## config.mk

```make
export PLATFORM = ihp-sg13g2
export DESIGN_NAME = key_expander
export DESIGN_NICKNAME = d
export VERILOG_FILES = /design/src/rtl/key_expander.sv
export SDC_FILE = /design/constraint.sdc
export NUM_CORES = 2
export LEC_CHECK = 0
export ABC_AREA = 1
export BUFFER_PORTS_ARGS = -buffer_cell sg13g2_buf_2
export CAP_MARGIN = 10
export CORE_MARGIN = 20
export CORE_UTILIZATION = 60
export CTS_CLUSTER_DIAMETER = 150
export DETAILED_ROUTE_END_ITERATION = 8
export PLACE_DENSITY_LB_ADDON = 0.08
export SETUP_SLACK_MARGIN = 0.1
export SYNTH_ARGS = -nofsm -noshare
export SYNTH_HDL_FRONTEND = slang
export SYNTH_SLANG_ARGS = --single-unit
```

## constraint.sdc

```tcl
create_clock -name clk -period 9.5 [get_ports clk]
set_input_delay 1.9 -clock clk [delete_from_list [all_inputs] [get_ports clk]]
set_output_delay 1.9 -clock clk [all_outputs]
set_load 0.02 [all_outputs]
```

## src/rtl/key_expander.sv

```systemverilog
// key_expander: iterative AES key schedule, one 32-bit word per cycle.
// Define KEY_EXP_ZEROIZE_EN to wipe all key material the cycle after done.
module key_expander #(
  parameter int NK = 4
) (
  input  logic              clk,
  input  logic              rst,
  input  logic              start,
  input  logic [32*NK-1:0]  key,
  output logic              busy,
  output logic [127:0]      rk,
  output logic [3:0]        rk_num,
  output logic              rk_valid,
  input  logic              rk_ready,
  output logic              done
);
  localparam int NR = NK + 6;
  localparam int TW = 4 * (NR + 1);

  if (NK != 4 && NK != 6 && NK != 8) begin : g_nk_chk
    $error("key_expander: NK must be 4, 6 or 8");
  end

  function automatic logic [7:0] xt(input logic [7:0] a);
    return {a[6:0], 1'b0} ^ (a[7] ? 8'h1b : 8'h00);
  endfunction

  function automatic logic [7:0] gmul(
    input logic [7:0] a,
    input logic [7:0] b
  );
    logic [7:0] p, x;
    p = '0;
    x = a;
    for (int k = 0; k < 8; k++) begin
      if (b[k]) p = p ^ x;
      x = xt(x);
    end
    return p;
  endfunction

  // S-box as GF(2^8) inverse (a^254) followed by the affine map
  function automatic logic [7:0] sbox(input logic [7:0] a);
    logic [7:0] sq, inv;
    sq  = a;
    inv = 8'h01;
    for (int k = 1; k < 8; k++) begin
      sq  = gmul(sq, sq);
      inv = gmul(inv, sq);
    end
    return inv ^ {inv[6:0], inv[7]} ^ {inv[5:0], inv[7:6]}
               ^ {inv[4:0], inv[7:5]} ^ {inv[3:0], inv[7:4]}
               ^ 8'h63;
  endfunction

  function automatic logic [31:0] subword(input logic [31:0] w);
    return {sbox(w[31:24]), sbox(w[23:16]),
            sbox(w[15:8]), sbox(w[7:0])};
  endfunction

  typedef enum logic [1:0] {IDLE, RUN, DRAIN} state_t;

  state_t      state;
  logic [31:0] win [NK];
  logic [31:0] grp [4];
  logic [5:0]  idx;
  logic [2:0]  pos;
  logic [7:0]  rcon;

  logic        first_pos, sub_pos, is_key, adv;
  logic [31:0] prev, sw_in, sw, temp, nw;

  // win[0] is w[i-NK], win[NK-1] is w[i-1]; key words rotate through
  always_comb begin
    prev      = win[NK-1];
    first_pos = (pos == 3'd0);
    sub_pos   = (NK == 8) && (pos == 3'd4);
    sw_in     = first_pos ? {prev[23:0], prev[31:24]} : prev;
    sw        = subword(sw_in);
    temp      = prev;
    if (first_pos) temp = sw ^ {rcon, 24'h0};
    else if (sub_pos) temp = sw;
    is_key    = (idx < 6'(NK));
    nw        = is_key ? win[0] : (win[0] ^ temp);
  end

  assign adv = (state == RUN) && !(rk_valid && !rk_ready);

  always_ff @(posedge clk) begin
    if (rst) begin
      state    <= IDLE;
      busy     <= 1'b0;
      rk_valid <= 1'b0;
      done     <= 1'b0;
      rk       <= '0;
      rk_num   <= '0;
      idx      <= '0;
      pos      <= '0;
      rcon     <= 8'h01;
      for (int j = 0; j < NK; j++) win[j] <= '0;
      for (int j = 0; j < 4; j++) grp[j] <= '0;
    end else begin
      done <= 1'b0;
      if (rk_valid && rk_ready) rk_valid <= 1'b0;
`ifdef KEY_EXP_ZEROIZE_EN
      if (done) begin
        rk <= '0;
        for (int j = 0; j < NK; j++) win[j] <= '0;
        for (int j = 0; j < 4; j++) grp[j] <= '0;
      end
`endif
      unique case (state)
        IDLE: begin
          if (start) begin
            for (int j = 0; j < NK; j++)
              win[j] <= key[32*(NK-1-j) +: 32];
            idx   <= '0;
            pos   <= '0;
            rcon  <= 8'h01;
            busy  <= 1'b1;
            state <= RUN;
          end
        end
        RUN: begin
          if (adv) begin
            for (int j = 0; j < NK - 1; j++) win[j] <= win[j+1];
            win[NK-1]      <= nw;
            grp[idx[1:0]]  <= nw;
            if (idx[1:0] == 2'd3) begin
              rk       <= {grp[0], grp[1], grp[2], nw};
              rk_num   <= idx[5:2];
              rk_valid <= 1'b1;
            end
            pos <= (pos == 3'(NK - 1)) ? 3'd0 : pos + 3'd1;
            if (!is_key && first_pos) rcon <= xt(rcon);
            idx <= idx + 6'd1;
            if (idx == 6'(TW - 1)) state <= DRAIN;
          end
        end
        DRAIN: begin
          if (rk_valid && rk_ready) begin
            done  <= 1'b1;
            busy  <= 1'b0;
            state <= IDLE;
          end
        end
        default: state <= IDLE;
      endcase
    end
  end
endmodule

```

Yosys cells after proc, flatten, opt, wreduce, memory -nomap -nowiden
Memories as Yosys holds them, arrays and structs flattened. A register that Yosys moved wholly into a read port is not among the register bits.
Index checks and enable logic that the tools add are counted.

word-level totals
  RAM bits = 256
  bits of input ports = 132
  latch bits = 0
  ROM bits = 0
  logic and storage cells = 1691
  register bits = 154
  memories = 2
  output and inout port bits = 135

operators by class
  div/mod/pow operators = 0
  bitwise operators = 788
  add/subtract/negate cells = 2
  reductions and logical operators = 18
  muxes and demuxes = 861
  shift operators = 0
  multiply operators = 0
  equal/unequal tests = 10
  order comparisons = 1

memories
  name  depth  width  read ports  clocked after memory_dff  wr ports  RTL line  RTL
  grp   4      32     3           3                         4         65        logic [31:0] grp [4];
  win   4      32     4           0                         4         64        logic [31:0] win [NK];

operators by type and width
  cell                   count
  $mux W8                423
  $xor A8 B8 Y8          380
  $xor A8 B5 Y8          365
  $mux W5                369
  $mux W32               12
  $xor A32 B32 Y32       2
  $mux W6                6
  $reduce_or A32 Y1      1
  $mux W7                4
  $not A1 Y1 const A     28
  $mux W1                22
  $mux W3                7
  $mux W2                9
  $mux W4                4
  $not A4 Y4             4
  $pmux W8 S2            1
  $pmux W6 S2            1
  $reduce_and A3 Y1      3
  $or A1 B1 Y1           8
  $reduce_and A4 Y1      2
  $add A6 B1 Y6 const B  1
  $eq A6 B6 Y1 const B   1
  $lt A6 B3 Y1 const B   1
  $ne A2 B2 Y1 const B   3
  other kinds (15)       23

Depth between registers and ports, before layout
  depth after elaboration = 139
  mapped depth = 130
  mapped depth without buffers = 112

Worst setup path after synthesis
No wires, ideal clock.

  kind = reg-to-reg
  start = reg pos[0]
  end = mem grp[0][13]
  setup time = 118 ps
  stages on the path, launching flop included = 103
  clock period less this slack = 8696 ps
  required time = 9382 ps
  arrival = 8578 ps
  path slack = 804 ps
  path buffers = 26
  path through = dfrbpq_1 -> buf_8 -> nor2_2 -> buf_8 -> nand2_2 -> buf_8 -> buf_16 -> buf_16 -> buf_16 -> o21ai_1 -> buf_8 -> xnor2_1 -> buf_8 -> xnor2_1 -> xnor2_1 -> buf_8 -> nor2_1 -> inv_1 -> (+67 left out) -> nand2_2 -> nand2_2 -> buf_8 -> xnor2_1 -> nand2_1 -> xnor2_1 -> xnor2_1 -> xnor2_1 -> xnor2_1 -> xor2_1 -> inv_1 -> nand2_1 -> nand3_1 -> nand2_1 -> nand2_2 -> xnor2_1 -> nand3_1 -> nand2_1

RTL lines
  item                      RTL line  RTL
  start: declaration        67        logic [2:0] pos;
  start signal: assignment  134       pos <= (pos == 3'(NK - 1)) ? 3'd0 : pos + 3'd1;
  end: declaration          65

==> flow_metrics.env <==
export IMPL_crit_type="reg -> reg"
export IMPL_cts_buffers_inserted=58
export IMPL_layout_min_cycle_time_ps=9890
export IMPL_cp_top_family="simple AND/OR/NAND/NOR gates"
export IMPL_worst_hold_path_type="reg -> reg"
export IMPL_critical_path_required_ps=9660
export IMPL_dp_hpwl_um=307000
export IMPL_n_antenna_cell=0
export IMPL_std_cell_rows=131
export IMPL_clk_latency_ps=310
export IMPL_synth_commonest_cells="nand2_1 (4205), xnor2_1 (1605), nand3_1 (1555)"
export IMPL_grt_pass1_wl_um=549000
export IMPL_stdcell_count=15300
export IMPL_min_to="win[1][13]"
export IMPL_drive_gt1_frac=0.185
export IMPL_cts_tree="built"
export IMPL_place_area_mm2=0.144
export IMPL_slowest_stage="nor2_1"
export IMPL_drtIter0Drc=6135
export IMPL_yosys_warnings=1
export IMPL_rr_worst_depth=85
export IMPL_cp_arrival_ps=10050
export IMPL_synthTopCellsByArea="nand2_1 (20%), xnor2_1 (16%), dfrbpq_1 (12%)"
export IMPL_status="finished, violations left"
export IMPL_syn_avg_cell_area_um2=11.1
export IMPL_dr_pass1_iters=5
export IMPL_min_delay_start="win[1][13]"
export IMPL_vias=89700
export IMPL_clock_skew_ps=18.5
export IMPL_place_gp_congestion=0.547
export IMPL_cp_depth=85
export IMPL_hold_viol_final=0
export IMPL_drc_errors=0
export IMPL_synth_cells=13400
export IMPL_rsz0062_at_grt="yes"
export IMPL_drt_total_wl_um=374000
export IMPL_cts_root_buf="buf_16"
export IMPL_seq_area_frac_synth=0.124
export IMPL_final_antenna_net_count=0
export IMPL_chipWidth_um=539
export IMPL_r2r_slack_ps=-390
export IMPL_die_h_um=539
export IMPL_fillers=14500
export IMPL_taps=0
export IMPL_via_per_inst=5.85
export IMPL_worst_path_buf_inv=19
export IMPL_ios=267
export IMPL_dieArea_mm2=0.291
export IMPL_critPathLaunchType="register"
export IMPL_fin_ws_ps=-386
export IMPL_port_buffers=266
export IMPL_antenna_found_initial=2
export IMPL_dp_cells=14300
export IMPL_grt_use_total=0.155
export IMPL_grt_max_degree=9
export IMPL_synth_largest_area_cell="nand2_1"
export IMPL_fanout_violations=0
export IMPL_drt_wirelength_per_cell_um=24.4
export IMPL_synth_top_flop_cell="dfrbpq_1"
export IMPL_fin_nets=15400
export IMPL_maxCapViolations=0
export IMPL_setup_viol=142
export IMPL_syn_area_mm2=0.149
export IMPL_clk_pin_slew_ps=30
export IMPL_ys_types=40
export IMPL_cts_sinks=378
export IMPL_critPathCaptureType="register"
export IMPL_grt_ovfl_total=0
export IMPL_period_share=1.04
export IMPL_worst_pin_slew_ps=616
export IMPL_ys_ff_latch=378
export IMPL_cpPeakStageDelay_ps=230
export IMPL_cp_max_fo=8
export IMPL_min_delay_path_depth=2
export IMPL_whs_ps=288
export IMPL_cts_buffer_depth=3
export IMPL_start_util=0.605
export IMPL_violations="setup timing"
export IMPL_r2r_end="grp[0][12]"
export IMPL_htree_levels=3
export IMPL_drv_slew=0
export IMPL_grt_pass1_vias=81200
export IMPL_fin_area_mm2=0.158
export IMPL_fmaxAchievable_ghz=0.101
export IMPL_max_slew_margin_rel=0.754
export IMPL_syn_to_final_growth_pct=5.87
export IMPL_synth_most_common_cell="nand2_1"
export IMPL_timing_critical_path_mode_cell="nand2_2"
export IMPL_crit_reg2reg_launch="pos[0]"
export IMPL_synth_top_area_share=0.204
export IMPL_fp_coreArea_mm2=0.247
==> worst max-delay path by stage <==
| stage | from | to | slack, ps |
|---|---|---|---|
| after floorplan | pos[0] | grp[0][13] | 800 |
| after global placement | pos[0] | grp[2][26] | -460 |
| after detailed placement | pos[0] | grp[1][21] | -710 |
| after CTS | pos[0] | grp[2][8] | -200 |
| after global routing | pos[2] | grp[0][12] | -910 |
| final | pos[0] | grp[0][12] | -390 |
==> registers in the layout, indices dropped and copies added, names as in the netlist <==
register,cells
rk,128
win,128
grp,96
rcon,8
idx,6
rk_num,4
pos,3
state,2
busy,1
done,1
rk_valid,1
==> per-stage QoR <==
stage	util	setup WS (ps)	setup TNS, ps
floorplan	-	804	0
global placement	0.584	-464	-46080
detailed placement	0.584	-705	-82350
CTS	0.607	-205	-8790
global route	0.640	-910	-120890
finish	0.640	-386	-19830
==> tightest hold or removal path, stage by stage (launching register included) <==
cell and delay [ps]:
dfrbpq_1 170, nand2_1 40, o21ai_1 40
==> metal layers <==
layer   GRT usage  wire length [µm]  vias to the layer above
Metal3      0.245            157000                     4262
Metal1          -                 -                    44900
Metal5   0.000291               795                        -
Metal2      0.382            184000                    40500
Metal4    0.00682             31600                       62
==> area by class of cell <==
class	instances	area, µm²	area share
inverters	923	5890	0.0373
multi-input cells	11100	106000	0.673
clock inverters	4	25.4	0.000161
repair buffers	2467	21600	0.136
clock buffers	67	3020	0.0191
tie cells	378	2740	0.0173
flip-flops and latches	378	18500	0.117
==> what timing repair did <==
| action | in CTS | in global routing |
|---|---|---|
| gates cloned | 0 | 0 |
| hold buffers | 0 | 0 |
| gates resized for setup | 118 | 584 |
| endpoints found under the setup margin | 160 | 160 |
| pin swaps | 169 | 731 |
| setup buffers | 236 | 738 |
==> cell families (layout without fill, tap and decap cells) <==
| kind of cell | Yosys count | after routing | share of synthesized area |
|---|---|---|---|
| AND/OR/NAND/NOR | 8405 | 8405 | 0.466 |
| buffers and inverters | 1945 | 3461 | 0.175 |
| XOR/XNOR | 1911 | 1911 | 0.186 |
| AO/OA/AOI/OAI | 786 | 786 | 0.0493 |
| flip-flops | 378 | 378 | 0.124 |
| other | 1 | 378 | 0.0000486 |
| multiplexers | 1 | 1 | 0.000134 |
==> layout by cell type, fill, tap and decap left out, types with 24 or more instances in the layout <==
cell      synthesis  layout
nor2_1          932     870
inv_2           100     108
buf_8           368     116
buf_16          138      68
nand2b_2         44      50
nand2b_1        288     282
nand2_2        1174    1513
nand3_1        1555    1555
a22oi_1          85      85
nor2_2          109     171
a21oi_1         320     301
nand3b_1         24      24
buf_4           169      92
o21ai_1         364     364
buf_1           195    1687
a21oi_2          12      31
buf_2           146     571
inv_4            69      72
nand2_1        4205    3866
inv_1           738     731
dfrbpq_1        378     376
xor2_1          306     306
tiehi             1     378
xnor2_1        1605    1605
nor2b_1          33      27
Power is left out: the tool's default activity adds up to more than one toggle a clock period on the data nets, which glitch-free logic cannot reach.
